<file path="src/rtl/spi_pkg.sv">
// Shared types and sizing helpers for the byte-wide SPI master.
package spi_pkg;

  typedef enum logic [1:0] {
    IDLE = 2'd0,
    HI   = 2'd1,
    LO   = 2'd2
  } spi_state_t;

  localparam int unsigned BITW       = 3;
  localparam int unsigned BYTEW      = 8;
  localparam int unsigned CLKDIV_MAX = 15;

  // Width of the half-period counter for a given SCK divider.
  function automatic int unsigned cnt_width(input int unsigned clkdiv);
    return $clog2(clkdiv + 1);
  endfunction

endpackage

</file>
<file path="src/rtl/spi_master_if.sv">
// Register-side strobes plus SPI pins of the SPI master, grouped as one bundle.
interface spi_master_if #(
  parameter int unsigned NSS = 2
);

  logic           CSR_WE;
  logic [7:0]     CSR_DIN;
  logic           DATA_WE;
  logic [7:0]     DATA_DIN;
  logic [7:0]     DATA_DOUT;
  logic           BUSY;
  logic           OVR;
  logic           MISO;
  logic           MOSI;
  logic           SCK;
  logic [NSS-1:0] nSS;

  modport master (
    input  CSR_WE, CSR_DIN, DATA_WE, DATA_DIN, MISO,
    output DATA_DOUT, BUSY, OVR, MOSI, SCK, nSS
  );

  modport slave (
    output CSR_WE, CSR_DIN, DATA_WE, DATA_DIN, MISO,
    input  DATA_DOUT, BUSY, OVR, MOSI, SCK, nSS
  );

endinterface

</file>
<file path="src/rtl/spi_halfper_cnt.sv">
// SCK half-period counter: counts 0..CLKDIV-1 and flags the last cycle.
module spi_halfper_cnt
  import spi_pkg::*;
#(
  parameter int unsigned CLKDIV = 2,
  parameter int unsigned CNTW   = cnt_width(CLKDIV)
) (
  input  logic clk,
  input  logic rst_n,
  input  logic clr,
  output logic tick_c
);

  logic [CNTW-1:0] cnt_q, cnt_d;

  assign tick_c = (cnt_q == CNTW'(CLKDIV - 1));

  // Wrap on the last cycle of a half-period, hold at zero while cleared.
  always_comb begin
    cnt_d = cnt_q;
    if (clr || tick_c) cnt_d = '0;
    else               cnt_d = cnt_q + CNTW'(1);
  end

  // Counter register.
  always_ff @(posedge clk or negedge rst_n) begin
    if (!rst_n) cnt_q <= '0;
    else        cnt_q <= cnt_d;
  end

endmodule

</file>
<file path="src/rtl/spi_master.sv">
// Byte-wide mode-0 SPI master: drives SCK/MOSI/nSS, samples pre-muxed MISO.
module spi_master
  import spi_pkg::*;
#(
  parameter int unsigned CLKDIV = 2,
  parameter int unsigned NSS    = 2
) (
  input  logic         CLK,
  input  logic         nRST,
  spi_master_if.master bus
);

  localparam int unsigned CNTW = cnt_width(CLKDIV);

  spi_state_t           state_q, state_d;
  logic [BYTEW-1:0]     shreg_q, shreg_d;
  logic [BITW-1:0]      bitcnt_q, bitcnt_d;
  logic [BYTEW-1:0]     dout_q, dout_d;
  logic [NSS-1:0]       nss_q, nss_d;
  logic                 sck_q, sck_d;
  logic                 mosi_q, mosi_d;
  logic                 busy_q, busy_d;
  logic                 ovr_q, ovr_d;
  logic                 tick_c;
  logic                 unused_csr_bits;

  assign unused_csr_bits = ^bus.CSR_DIN;

  spi_halfper_cnt #(
    .CLKDIV (CLKDIV),
    .CNTW   (CNTW)
  ) u_halfper_cnt (
    .clk    (CLK),
    .rst_n  (nRST),
    .clr    (state_q == IDLE),
    .tick_c (tick_c)
  );

  // Next-state, shift register, register-side writes and pin outputs.
  always_comb begin
    state_d  = state_q;
    shreg_d  = shreg_q;
    bitcnt_d = bitcnt_q;
    dout_d   = dout_q;
    nss_d    = nss_q;
    sck_d    = sck_q;
    mosi_d   = mosi_q;
    busy_d   = busy_q;
    ovr_d    = ovr_q;

    // Control register: only honoured while idle; OVR set beats OVR clear.
    if (bus.CSR_WE && !busy_q) begin
      nss_d = bus.CSR_DIN[NSS-1:0];
      if (bus.CSR_DIN[7]) ovr_d = 1'b0;
    end
    if ((bus.CSR_WE || bus.DATA_WE) && busy_q) ovr_d = 1'b1;

    unique case (state_q)
      IDLE: begin
        if (bus.DATA_WE) begin
          shreg_d  = bus.DATA_DIN;
          mosi_d   = bus.DATA_DIN[7];
          bitcnt_d = '0;
          busy_d   = 1'b1;
          state_d  = LO;
        end
      end
      LO: begin
        if (tick_c) begin
          sck_d   = 1'b1;
          shreg_d = {shreg_q[BYTEW-2:0], bus.MISO};
          state_d = HI;
        end
      end
      HI: begin
        if (tick_c) begin
          sck_d = 1'b0;
          if (bitcnt_q == BITW'(7)) begin
            dout_d  = shreg_q;
            busy_d  = 1'b0;
            mosi_d  = 1'b0;
            state_d = IDLE;
          end else begin
            bitcnt_d = bitcnt_q + BITW'(1);
            mosi_d   = shreg_q[BYTEW-1];
            state_d  = LO;
          end
        end
      end
      default: state_d = IDLE;
    endcase
  end

  // State and output registers; reset aborts any transfer immediately.
  always_ff @(posedge CLK or negedge nRST) begin
    if (!nRST) begin
      state_q  <= IDLE;
      shreg_q  <= '0;
      bitcnt_q <= '0;
      dout_q   <= '0;
      nss_q    <= '1;
      sck_q    <= 1'b0;
      mosi_q   <= 1'b0;
      busy_q   <= 1'b0;
      ovr_q    <= 1'b0;
    end else begin
      state_q  <= state_d;
      shreg_q  <= shreg_d;
      bitcnt_q <= bitcnt_d;
      dout_q   <= dout_d;
      nss_q    <= nss_d;
      sck_q    <= sck_d;
      mosi_q   <= mosi_d;
      busy_q   <= busy_d;
      ovr_q    <= ovr_d;
    end
  end

  assign bus.SCK       = sck_q;
  assign bus.MOSI      = mosi_q;
  assign bus.nSS       = nss_q;
  assign bus.DATA_DOUT = dout_q;
  assign bus.BUSY      = busy_q;
  assign bus.OVR       = ovr_q;

endmodule

</file>
<file path="src/flat_wrapper.sv">
// flat-port wrapper written by rule: the top's interface ports become plain ports
module spi_master_flat import spi_pkg::*;
#(
  parameter int unsigned CLKDIV = 2,
  parameter int unsigned NSS    = 2
)
  (CLK, nRST, bus_CSR_WE, bus_CSR_DIN, bus_DATA_WE, bus_DATA_DIN, bus_MISO, bus_DATA_DOUT, bus_BUSY, bus_OVR, bus_MOSI, bus_SCK, bus_nSS);
  spi_master_if #(.NSS(NSS)) bus_i ();
  input  logic CLK;
  input  logic nRST;
  input wire logic [$bits(bus_i.CSR_WE)-1:0] bus_CSR_WE;
  input wire logic [$bits(bus_i.CSR_DIN)-1:0] bus_CSR_DIN;
  input wire logic [$bits(bus_i.DATA_WE)-1:0] bus_DATA_WE;
  input wire logic [$bits(bus_i.DATA_DIN)-1:0] bus_DATA_DIN;
  input wire logic [$bits(bus_i.MISO)-1:0] bus_MISO;
  output wire logic [$bits(bus_i.DATA_DOUT)-1:0] bus_DATA_DOUT;
  output wire logic [$bits(bus_i.BUSY)-1:0] bus_BUSY;
  output wire logic [$bits(bus_i.OVR)-1:0] bus_OVR;
  output wire logic [$bits(bus_i.MOSI)-1:0] bus_MOSI;
  output wire logic [$bits(bus_i.SCK)-1:0] bus_SCK;
  output wire logic [$bits(bus_i.nSS)-1:0] bus_nSS;
  assign bus_i.CSR_WE = bus_CSR_WE;
  assign bus_i.CSR_DIN = bus_CSR_DIN;
  assign bus_i.DATA_WE = bus_DATA_WE;
  assign bus_i.DATA_DIN = bus_DATA_DIN;
  assign bus_i.MISO = bus_MISO;
  assign bus_DATA_DOUT = bus_i.DATA_DOUT;
  assign bus_BUSY = bus_i.BUSY;
  assign bus_OVR = bus_i.OVR;
  assign bus_MOSI = bus_i.MOSI;
  assign bus_SCK = bus_i.SCK;
  assign bus_nSS = bus_i.nSS;
  spi_master #(.CLKDIV(CLKDIV), .NSS(NSS)) u_core (.CLK(CLK), .nRST(nRST), .bus(bus_i));
endmodule
</file>
<file path="config.mk">
export PLATFORM = asap7
export DESIGN_NAME = spi_master_flat
export DESIGN_NICKNAME = d
export VERILOG_FILES = /design/src/rtl/spi_pkg.sv /design/src/rtl/spi_master_if.sv /design/src/rtl/spi_halfper_cnt.sv /design/src/rtl/spi_master.sv /design/src/flat_wrapper.sv
export SDC_FILE = /design/constraint.sdc
export NUM_CORES = 1
export LEC_CHECK = 0
export BUFFER_PORTS_ARGS = -buffer_cell BUFx2_ASAP7_75t_R
export CAP_MARGIN = 40
export CORE_ASPECT_RATIO = 1.75
export CORE_MARGIN = 1
export CORE_UTILIZATION = 55
export CORNER = TC
export DETAILED_ROUTE_END_ITERATION = 6
export HOLD_SLACK_MARGIN = 2.0
export PLACE_DENSITY = 0.77
export REMOVE_ABC_BUFFERS = 1
export SLEW_MARGIN = 20
export SYNTH_ARGS = -nofsm -noshare
export SYNTH_HDL_FRONTEND = slang
export SYNTH_SLANG_ARGS = --single-unit
</file>
<file path="constraint.sdc">
# times in ps, capacitances in fF
create_clock -name CLK -period 285 [get_ports CLK]
set_input_delay 57 -clock CLK [delete_from_list [all_inputs] [get_ports CLK]]
set_output_delay 57 -clock CLK [all_outputs]
set_load 2 [all_outputs]
</file>
# After elaboration in Yosys (flattened, before gate mapping)
# Cells that the tools add are included.
[classes]
add_sub_neg = 2
n_mul = 0
div_mod_pow = 0
order_cmp = 0
n_eq_ne = 9
shift = 0
n_mux = 27
bitwise = 0
reduce_logical = 19
[op_table]
columns = ["op", "n"]
rows = [
  ["2-to-1 mux 8 bit", 2],
  ["one-hot mux 8 bit (2 select lines)", 1],
  ["AND reduction 3 bit", 5],
  ["2-to-1 mux 1 bit", 11],
  ["2-to-1 mux 2 bit", 5],
  ["nonzero test 2 bit", 5],
  ["2-to-1 mux 3 bit", 3],
  ["inequality test 2 bit (second input constant)", 4],
  ["AND reduction 4 bit", 2],
  ["one-hot mux 1 bit (2 select lines)", 3],
  ["one-hot mux 2 bit (3 select lines)", 1],
  ["one-hot mux 3 bit (2 select lines)", 1],
  ["equality test 2 x 1 -> 1 bit (second input constant)", 2],
  ["adder 3 x 1 -> 3 bit (second input constant)", 1],
  ["equality test 3 bit (second input constant)", 1],
  ["adder 2 x 1 -> 2 bit (second input constant)", 1],
  ["equality test 2 bit (second input constant)", 1],
  ["logical AND 1 bit", 2],
  ["logical NOT 2 bit", 1],
  ["logical OR 1 bit", 2],
  ["inequality test 2 x 1 -> 1 bit (second input constant)", 1],
  ["AND reduction 2 bit", 1],
  ["logical NOT 1 bit", 1],
]
[word_totals]
regBits = 29
latchBits = 0
ramBits = 0
mem_bits_ro = 0
inputBits = 21
output_inout_bits = 14
wordCells = 67
n_memories = 0

# Longest topological paths before layout
# Gate-level depths: netlist of run 1.
[logic_depth]
ltp_word = 4
depth_mapped = 6
depth_no_buf = 4

# Modules after synthesis
# Synthesis of run 1 repeated with hierarchy kept, for this count alone.
[unflattened]
hier_cells = 161
hier_area_um2 = 22.905
[modules_own_cells]
columns = ["mod", "n_inst", "cells_per_inst", "area_per_inst_um2", "seq_area_each_um2"]
rows = [
  ["spi_master", 1, 153, 21.710, 10.235],
  ["spi_halfper_cnt", 1, 8, 1.196, 0.758],
]

# Worst setup path before layout of run 1
# OpenSTA, ideal clock, no wires.
[synth_timing]
path_kind = "reg-to-reg"
startpoint = "register u_core.bitcnt_q[1]"
endpoint = "register u_core.dout_q[0] (netlist: u_core.bus.DATA_DOUT[0])"
setup_time_ps = 18.8
t_arrival_ps = 207.3
required_ps = 266.2
slack_ps = 58.9
path_stages_with_launch = 6
path_buffers = 2
period_less_slack_ps = 226.1
cell_sequence = "DFFASRHQNx1 BUFx6f NOR3x2 AND5x2 BUFx12f OA21x2"
[synth_via]
elab_chain_len = 2
[synth_lines]
columns = ["element", "line_no", "rtl"]
rows = [
  ["start, declared", "spi_master.sv:17", "logic [BITW-1:0] bitcnt_q, bitcnt_d;"],
  ["start signal, assigned", "spi_master.sv:109", "bitcnt_q <= bitcnt_d;"],
  ["equality test 3 bit", "spi_master.sv:78", "if (bitcnt_q == BITW'(7)) begin"],
  ["AND reduction 3 bit (no line)", "--", ""],
  ["end signal, assigned", "spi_master.sv:110", "dout_q <= dout_d;"],
  ["end, declared", "spi_master.sv:18", "logic [BYTEW-1:0] dout_q, dout_d;"],
]
# Every way passes these cells.
# A chain may end at the register's enable or synchronous reset.

# Worst setup path after layout of run 1
[layout_timing]
startpoint = "register u_core.state_q[1]"
endpoint = "register u_core.shreg_q[2]"
[layout_via]
elab_chain_len = 3
elab_cells_between_ends = 7
classes_between = "eq/ne: 3; mux: 1; reduce/logical: 3"
[layout_lines]
columns = ["element", "line_no", "rtl"]
rows = [
  ["start, declared", "spi_master.sv:15", "spi_state_t state_q, state_d;"],
  ["start signal, assigned", "spi_master.sv:107", "state_q <= state_d;"],
  ["equality test 2 bit or logical NOT 2 bit (tied branches)", "spi_master.sv:58", "unique case (state_q)"],
  ["inequality test 2 bit (no line) or nonzero test 2 bit (tied branches)", "--", ""],
  ["AND reduction 3 bit (no line)", "--", ""],
  ["end signal, assigned", "spi_master.sv:108", "shreg_q <= shreg_d;"],
  ["end, declared", "spi_master.sv:16", "logic [BYTEW-1:0] shreg_q, shreg_d;"],
]
# Several ways; a longest one is shown, not always the timed one.

==> results of run 1 <==
==> Yosys cell counts, drive strengths merged <==
master | number | share of area
AO221 | 1 | 0.0070
AO21 | 5 | 0.019
AO31 | 1 | 0.010
NAND2 | 13 | 0.050
BUF | 9 | 0.043
AND4 | 11 | 0.049
AND2 | 4 | 0.015
OA211 | 2 | 0.010
OAI22 | 2 | 0.013
AO32 | 1 | 0.0051
AOI21 | 11 | 0.056
AND3 | 3 | 0.011
OR3 | 10 | 0.038
TIEHI | 1 | 0.0019
INV | 22 | 0.043
DFFASRHQN | 29 | 0.48
NOR2 | 3 | 0.011
OA21 | 12 | 0.053
NOR3 | 1 | 0.013
AND5 | 1 | 0.013
OAI21 | 10 | 0.051
OR4 | 2 | 0.0095
==> layout make-up <==
class / instances / area [sq um]
fillers: 227 / 12.0
clock buffers: 7 / 0.612
flip-flops and latches: 29 / 11.0
inverters: 22 / 0.991
repair buffers: 34 / 2.55
multi-input cells: 93 / 9.96
tie cells: 29 / 1.27
well taps: 62 / 1.81
==> report_power, final <==
part	total (mW)	switching, mW	internal [mW]
combinational	0.229	0.130	0.0993
sequential	0.198	0.0379	0.160
clock	0.0711	0.0382	0.0329
==> metal layers <==
layer / part of all wire / wire length [microns] / up-vias
M3: 0.58 / 242 / 86
M2: 0.30 / 125 / 894
M5: 0.062 / 26 / 0
M6: 0 / 0 / 0
M7: 0 / 0 / -
M4: 0.060 / 25 / 26
M1: - / - / 615
==> stage by stage <==
stage	area (sq um)	setup TNS [ps]
floorplan	23.2	-374
finish	28.2	0
detailed placement	27.6	0
global placement	27.6	0
CTS	28.2	0
global route	28.2	0
==> state kept, by name, summed over array words and instances, names as in the netlist <==
| register | flops |
|---|---|
| u_core.bus.SCK | 1 |
| u_core.bitcnt_q | 3 |
| u_core.bus.nSS | 2 |
| u_core.bus.BUSY | 1 |
| u_core.bus.DATA_DOUT | 8 |
| u_core.state_q | 2 |
| u_core.bus.MOSI | 1 |
| u_core.shreg_q | 8 |
| u_core.bus.OVR | 1 |
| u_core.u_halfper_cnt.cnt_q | 2 |
==> critical path, stage by stage (launching register included) <==
cell and delay, ps:
DFFASRHQNx1 83, INVx2 38, AO31x2 42, NAND2x1 40, AOI21x1 22
==> worst min path at each step <==
| stage | from | to | slack, ps | cells after the start |
|---|---|---|---|---|
| floorplan | nRST | u_core.bus.nSS[0] | 30 | 0 |
| global placement | u_core.bus.MOSI | u_core.bus.MOSI | 58 | 1 |
| finish | nRST | u_core.bitcnt_q[1] | 26 | 1 |
| global route | nRST | u_core.bus.OVR | 26 | 1 |
| detailed placement | u_core.bus.MOSI | u_core.bus.MOSI | 59 | 1 |
| CTS | nRST | u_core.bitcnt_q[1] | 25 | 1 |
==> logic make-up (layout without fill, tap and decap cells) <==
logic type,Yosys count,count (layout),synth area share
DFF,29,29,0.479
and+or+nand+nor,48,48,0.210
buffers and inverters,31,63,0.0857
AOI/OAI and AO/OA,45,45,0.224
other,1,29,0.00190
==> flow_metrics.env, run 1 <==
export IMPL_status="finished, final reports clean"
export IMPL_hold_buffers=0
export IMPL_utilization=0.701
export IMPL_gr_usage_m4=0.0235
export IMPL_synth_cell_type_count=27
export IMPL_worstReg2RegEnd="u_core.shreg_q[2]"
export IMPL_cp_max_fo=10
export IMPL_drt_vias_per_instance=5.87
export IMPL_period_minus_slack_ps=246
export IMPL_final_cell_mix="BUFx2, DFFASRHQNx1, TIEHIx1"
export IMPL_use_m2=0.128
export IMPL_cts_tree="built"
export IMPL_whs_ps=25.7
export IMPL_syn_to_final_growth_pct=22.7
export IMPL_synth_avg_cell_area_sq_um=0.149
export IMPL_port_buffers=29
export IMPL_power_density_nw_per_um2=17700
export IMPL_syn_area_sq_um=23.0
export IMPL_layout_drive_gt1_share=0.308
export IMPL_required_ps=315
export IMPL_relSlewSlack=0.597
export IMPL_cap_violations=0
export IMPL_initial_core_util=0.571
export IMPL_cts_repair_resized=0
export IMPL_grt_setup_unrepaired="no"
export IMPL_p_total_uw=498
export IMPL_dp_worst_setup_slack_ps=39.9
export IMPL_setup_viol=0
export IMPL_drcViolationCount=0
export IMPL_dp_cells=269
export IMPL_cts_max_path_buffers=2
export IMPL_ant_nets=0
export IMPL_die_height_microns=10.5
export IMPL_grt_overflow=0
export IMPL_core_rowCount=31
export IMPL_grt_max_degree=30
export IMPL_startpoint_type="flop"
export IMPL_regToRegSetupSlack_ps=39
export IMPL_final_common_cell="BUFx2"
export IMPL_coreArea_sq_um=40.2
export IMPL_drt_iter0_markers=39
export IMPL_die_area_sq_um=72.6
export IMPL_cts_buffers=5
export IMPL_syn_inst=154
export IMPL_hpwl_microns=330
export IMPL_routedWlPerCell_microns=1.52
export IMPL_htree_levels=2
export IMPL_crit_arrival_ps=276
export IMPL_worstRegToRegCells=4
export IMPL_first_pass_iters=2
export IMPL_layout_setup_ws_ps=39.0
export IMPL_gp_congestion=0.516
export IMPL_cts_setup_buffers=0
export IMPL_fmax_mhz=4060
export IMPL_stdcell_count=276
export IMPL_worst_pin_slew_ps=129
export IMPL_clock_latency_ps=50
export IMPL_die_w_microns=6.88
export IMPL_yosysSeqAreaShare=0.479
export IMPL_layout_nets=235
export IMPL_leakage_nw=18.3
export IMPL_vdd_drop_max_v=0.00682
export IMPL_cts_root_buf="BUFx2"
export IMPL_hp_class="in -> async"
export IMPL_ys_warn_count=1
export IMPL_routed_wl_microns=420
export IMPL_crit_path_start="u_core.state_q[1]"
export IMPL_crit_path_end_kind="flop"
export IMPL_r2r_start="u_core.state_q[1]"
export IMPL_path_clk_slew_ps=27
export IMPL_finalHoldViolCount=0
export IMPL_grt_pass1_wl_microns=709
export IMPL_crit_end="u_core.shreg_q[2]"
export IMPL_grt_usage=0.0753
export IMPL_vias=1621
export IMPL_drv_slew=0
export IMPL_grt_pass1_vias=1633
export IMPL_clock_sinks=29
export IMPL_yosys_register_bits=29
export IMPL_worstSetupPathType="reg -> reg"
export IMPL_finClkSkew_ps=4.78
export IMPL_insertedDiodeCount=0
export IMPL_io_pins=35
export IMPL_busiest_layer="M3"
export IMPL_grt_use_m3=0.175
export IMPL_fin_crit_sh=0.863
(Power assumes the default switching activity.)
==> inputs of run 2 (changes only) <==
--- a/config.mk
+++ b/config.mk
@@ -9,11 +9,12 @@
 export CAP_MARGIN = 40
 export CORE_ASPECT_RATIO = 1.75
 export CORE_MARGIN = 1
-export CORE_UTILIZATION = 55
+export CORE_UTILIZATION = 57
 export CORNER = TC
+export CTS_BUF_LIST = BUFx8_ASAP7_75t_R
 export DETAILED_ROUTE_END_ITERATION = 6
 export HOLD_SLACK_MARGIN = 2.0
-export PLACE_DENSITY = 0.77
+export PLACE_DENSITY = 0.8
 export REMOVE_ABC_BUFFERS = 1
 export SLEW_MARGIN = 20
 export SYNTH_ARGS = -nofsm -noshare
==> run 2 against run 1 <==
Die area decreased by 2.7%. Utilization increased by 4.3 points. Cell area grew 1.5%. Non-clock buffer count is the same. Wire length is 4.8% lower. Setup slack better by 5.1 ps. Clock skew down 3.1 ps. Register-to-register slack improved by 5 ps. Combinational power about the same. Clock-buffer cell count shrank 2. Fmax rose by 2.1%. Largest power group unchanged. Highest routed layer unchanged.
==> flow_metrics.env, run 2 (synthesis gave the netlist of run 1 again) <==
export IMPL_status="finished, final reports clean"
export IMPL_grt_usage=0.0773
export IMPL_regToRegSetupSlack_ps=44
export IMPL_cts_repair_resized=0
export IMPL_finalHoldViolCount=0
export IMPL_startpoint_type="flop"
export IMPL_cts_setup_buffers=0
export IMPL_ant_nets=0
export IMPL_die_area_sq_um=70.7
export IMPL_crit_arrival_ps=267
export IMPL_leakage_nw=19.1
export IMPL_r2r_start="u_core.state_q[1]"
export IMPL_routedWlPerCell_microns=1.45
export IMPL_crit_path_end_kind="flop"
export IMPL_critical_path_depth=4
export IMPL_crit_path_max_incr_delay_ps=79
export IMPL_fin_crit_sh=0.845
export IMPL_vdd_drop_max_v=0.00633
export IMPL_grt_pass1_wl_microns=686
export IMPL_path_delay_family="flip-flops"
export IMPL_hold_buffers=0
export IMPL_hp_class="in -> async"
export IMPL_period_minus_slack_ps=241
export IMPL_relSlewSlack=0.610
export IMPL_final_cell_mix="BUFx2, DFFASRHQNx1, TIEHIx1"
export IMPL_grt_max_degree=30
export IMPL_grt_pass1_vias=1581
export IMPL_drv_slew=0
export IMPL_stdcell_count=275
export IMPL_power_density_nw_per_um2=18600
export IMPL_tns_ps=0
export IMPL_path_clk_slew_ps=13
export IMPL_initial_core_util=0.597
export IMPL_clock_latency_ps=46
export IMPL_worst_pin_slew_ps=125
export IMPL_drcViolationCount=0
export IMPL_setup_viol=0
export IMPL_drt_vias_per_instance=5.83
export IMPL_worstSetupPathType="reg -> reg"
export IMPL_cap_violations=0
export IMPL_drt_iter0_markers=40
export IMPL_grt_overflow=0
export IMPL_routed_wl_microns=400
export IMPL_io_pins=35
export IMPL_cp_max_fo=10
export IMPL_die_height_microns=10.4
export IMPL_whs_ps=31.7
export IMPL_crit_buf_inv=1
export IMPL_wirelength_m2_microns=116
export IMPL_crit_path_start="u_core.state_q[1]"
export IMPL_layout_drive_gt1_share=0.307
export IMPL_crit_slowest_cell="DFFASRHQNx1"
export IMPL_first_pass_iters=2
export IMPL_htree_levels=2
export IMPL_crit_chain="INVx2 > AO31x2 > NAND2x1 > AOI21x1"
export IMPL_gp_congestion=0.516
export IMPL_fmax_mhz=4150
export IMPL_wl_m3_microns=227
export IMPL_worstRegToRegCells=4
export IMPL_wl_m4_microns=34
export IMPL_required_ps=311
export IMPL_vias=1603
export IMPL_grt_setup_unrepaired="no"
export IMPL_insertedDiodeCount=0
export IMPL_dp_cells=267
export IMPL_worstReg2RegEnd="u_core.shreg_q[1]"
export IMPL_layout_nets=235
export IMPL_cts_max_path_buffers=2
export IMPL_die_w_microns=6.80
export IMPL_core_rowCount=30
export IMPL_n_fill_cell=197
export IMPL_p_total_uw=531
export IMPL_crit_end="u_core.shreg_q[1]"
export IMPL_coreArea_sq_um=38.5
export IMPL_finClkSkew_ps=1.69
export IMPL_cts_root_buf="BUFx8"
export IMPL_cts_tree="built"
export IMPL_hpwl_microns=304
export IMPL_cts_buffers=5
export IMPL_clock_sinks=29
export IMPL_syn_to_final_growth_pct=24.6
export IMPL_port_buffers=29
run 2: changes by cell type in the layout (fill, tap and decap cells not counted):
cell	change
BUFx2	-6
BUFx8	+4
INVx2	+2
BUFx3	-1
BUFx6f	+1
INVx1	+1
run 2: layout make-up:
cell class / instances / area (sq um) / share of cell area
clock buffer: 5 / 0.875 / 0.0306
clock inverter: 3 / 0.160 / 0.00561
inverter: 22 / 0.991 / 0.0347
multi-input combinational: 93 / 9.96 / 0.348
sequential: 29 / 11.0 / 0.384
tap: 60 / 1.75 / 0.0612
tie: 29 / 1.27 / 0.0443
timing repair buffer: 34 / 2.61 / 0.0912
run 2: worst min path at each step:
| stage | from | endpoint | depth (start not counted) |
|---|---|---|---|
| after CTS | nRST | u_core.shreg_q[7] | 1 |
| after global routing | bus_CSR_DIN[1] | u_core.bus.nSS[1] | 2 |
| after global placement | u_core.bus.MOSI | u_core.bus.MOSI | 1 |
| after floorplan | nRST | u_core.bus.nSS[0] | 0 |
| after detailed placement | u_core.bus.MOSI | u_core.bus.MOSI | 1 |
| final | nRST | u_core.bus.DATA_DOUT[6] | 1 |
run 2: per-stage QoR:
step	setup WS, ps	instance area, sq um	utilization
5_1_grt	38.0	28.6	0.743
6_report	44.1	28.6	0.743
2_1_floorplan	-27.4	23.2	-
4_1_cts	46.2	28.6	0.743
3_3_place_gp	45.0	27.6	0.716
3_5_place_dp	42.4	27.6	0.716
run 2: power breakdown:
part | switching [mW] | internal (mW) | total (mW)
Sequential | 0.0374 | 0.161 | 0.199
Combinational | 0.127 | 0.101 | 0.228
Clock | 0.0430 | 0.0618 | 0.105
Total | 0.207 | 0.324 | 0.531
run 2: layer usage:
metal  track usage  up-vias  part of all wire
M7               0        -                 0
M6               0        0                 0
M5          0.0391        0             0.053
M4          0.0300       28             0.085
M3           0.166       99              0.57
M2           0.140      860              0.29
M1               -      616                 -
==> inputs of run 3 (changes only) <==
--- a/config.mk
+++ b/config.mk
@@ -9,12 +9,12 @@
 export CAP_MARGIN = 40
 export CORE_ASPECT_RATIO = 1.75
 export CORE_MARGIN = 1
-export CORE_UTILIZATION = 57
+export CORE_UTILIZATION = 52
 export CORNER = TC
 export CTS_BUF_LIST = BUFx8_ASAP7_75t_R
 export DETAILED_ROUTE_END_ITERATION = 6
 export HOLD_SLACK_MARGIN = 2.0
-export PLACE_DENSITY = 0.8
+export PLACE_DENSITY = 0.77
 export REMOVE_ABC_BUFFERS = 1
 export SLEW_MARGIN = 20
 export SYNTH_ARGS = -nofsm -noshare
==> constraint.sdc (replaced) <==
# times in ps, capacitances in fF
create_clock -name CLK -period 210 [get_ports CLK]
set_input_delay 42 -clock CLK [delete_from_list [all_inputs] [get_ports CLK]]
set_output_delay 42 -clock CLK [all_outputs]
set_load 2 [all_outputs]
==> run 3 against run 2 <==
The run now ends with setup timing unresolved. Clock power grew 46%. Utilization grew 1.9 points. Hold slack lost 23 ps. Power grew 60%. First-iteration DRC count grew 13%. Critical endpoint is now u_core.bus.MOSI. Largest cell class unchanged. Highest routed layer unchanged.
==> flow_metrics.env, run 3 (synthesis gave the netlist of run 1 again) <==
export IMPL_layout_setup_ws_ps=-6.50
export IMPL_syn_to_final_growth_pct=42.4
export IMPL_gp_congestion=0.531
export IMPL_wl_m4_microns=29
export IMPL_startpoint_type="flop"
export IMPL_core_rowCount=32
export IMPL_dp_cells=292
export IMPL_period_minus_slack_ps=217
export IMPL_cts_root_buf="BUFx8"
export IMPL_grt_pass1_wl_microns=786
export IMPL_stdcell_count=315
export IMPL_io_pins=35
export IMPL_cp_max_fo=4
export IMPL_setup_viol=8
export IMPL_grt_max_degree=23
export IMPL_routedWlPerCell_microns=1.51
export IMPL_vdd_drop_max_v=0.00942
export IMPL_wirelength_m2_microns=141
export IMPL_worstRegToRegCells=4
export IMPL_dp_worst_setup_slack_ps=-17.0
export IMPL_die_w_microns=7.02
export IMPL_clock_sinks=29
export IMPL_failed_checks="setup timing"
export IMPL_routed_wl_microns=477
export IMPL_n_fill_cell=196
export IMPL_layout_drive_gt1_share=0.414
export IMPL_htree_levels=2
export IMPL_drt_vias_per_instance=5.72
export IMPL_crit_path_end_kind="flop"
export IMPL_final_cell_mix="BUFx3, BUFx2, DFFASRHQNx1, TIEHIx1, INVx1"
export IMPL_die_height_microns=10.8
export IMPL_die_area_sq_um=75.8
export IMPL_r2r_start="u_core.bitcnt_q[2]"
export IMPL_power_density_nw_per_um2=26000
export IMPL_relSlewSlack=0.688
export IMPL_cap_violations=0
export IMPL_fin_crit_sh=1.03
export IMPL_ant_nets=0
export IMPL_drt_iter0_markers=45
export IMPL_grt_usage=0.0817
export IMPL_finClkSkew_ps=2.22
export IMPL_worstSetupPathType="reg -> reg"
export IMPL_p_total_uw=849
export IMPL_port_buffers=29
export IMPL_leakage_nw=25.6
export IMPL_layout_nets=272
export IMPL_grt_setup_unrepaired="yes"
export IMPL_fmax_mhz=4620
export IMPL_hp_class="in -> async"
export IMPL_initial_core_util=0.535
export IMPL_drcViolationCount=0
export IMPL_cts_buffers=5
export IMPL_drv_slew=0
export IMPL_worst_pin_slew_ps=100
export IMPL_first_pass_iters=2
export IMPL_grt_overflow=0
export IMPL_tns_ps=-18.8
export IMPL_insertedDiodeCount=0
export IMPL_path_clk_slew_ps=14
export IMPL_vias=1803
export IMPL_crit_arrival_ps=246
export IMPL_status="complete, but fails checks"
export IMPL_grt_pass1_vias=1791
export IMPL_clock_latency_ps=46
export IMPL_regToRegSetupSlack_ps=-7
export IMPL_placed_cell_area_sq_um=29.6
export IMPL_worstReg2RegEnd="u_core.bus.MOSI"
export IMPL_wl_m3_microns=284
export IMPL_coreArea_sq_um=42.9
export IMPL_fin_area_sq_um=32.7
export IMPL_cts_max_path_buffers=2
export IMPL_hpwl_microns=345
export IMPL_finalHoldViolCount=0
export IMPL_required_ps=240
export IMPL_final_common_cell="BUFx3"
export IMPL_cts_tree="built"
## run 3: area by class of cell
class	count	area, sq um	share of cell area
clock inverter	1	0.0437	0.00134
inverter	22	1.01	0.0308
tie	29	1.27	0.0388
timing repair buffer	70	6.17	0.189
sequential	29	11.0	0.336
multi-input combinational	94	10.3	0.315
tap	64	1.87	0.0571
clock buffer	6	1.05	0.0321
## run 3: critical path, stage by stage (launching register included)
cell	delay [ps]
DFFASRHQNx1	71
NOR3x2	30
OR4x2	44
OA211x2	40
AOI21x1	14
## run 3: per-stage QoR
| step | hold slack, ps | utilization |
|---|---|---|
| 3_5_place_dp | 58.9 | 0.691 |
| 6_report | 8.63 | 0.762 |
| 4_1_cts | 10.2 | 0.748 |
| 3_3_place_gp | 58.0 | 0.691 |
| 2_1_floorplan | 15.3 | - |
| 5_1_grt | 9.71 | 0.762 |
## run 3: what timing repair did
item                       in CTS  in global routing
pin swaps                       4                  7
setup endpoints to repair      21                 16
resized for setup               4                  0
setup buffers                   9                  6
gates cloned                    1                  0
hold buffers                    0                  0
## run 3: worst max path at each step
stage	startpoint	depth (start not counted)	endpoint	slack (ps)
global placement	u_core.bitcnt_q[1]	4	u_core.bus.BUSY	-16
finish	u_core.bitcnt_q[2]	4	u_core.bus.MOSI	-7
detailed placement	u_core.bitcnt_q[0]	3	u_core.bus.DATA_DOUT[4]	-17
floorplan	u_core.state_q[0]	3	u_core.bus.DATA_DOUT[0]	-102
global route	u_core.bitcnt_q[2]	4	u_core.bus.MOSI	-11
CTS	u_core.bitcnt_q[2]	4	u_core.bus.MOSI	-5
## run 3: layer usage
metal / track usage / vias to the layer above / part of all wire
M1: - / 693 / -
M2: 0.145 / 994 / 0.30
M3: 0.193 / 88 / 0.60
M4: 0.0219 / 28 / 0.061
M5: 0.0346 / 0 / 0.044
M6: 0 / 0 / 0
M7: 0 / - / 0
## run 3: report_power, final
group,internal (mW),switching [mW]
Combinational,0.220,0.213
Sequential,0.219,0.0447
Clock,0.0974,0.0555
Total,0.536,0.313
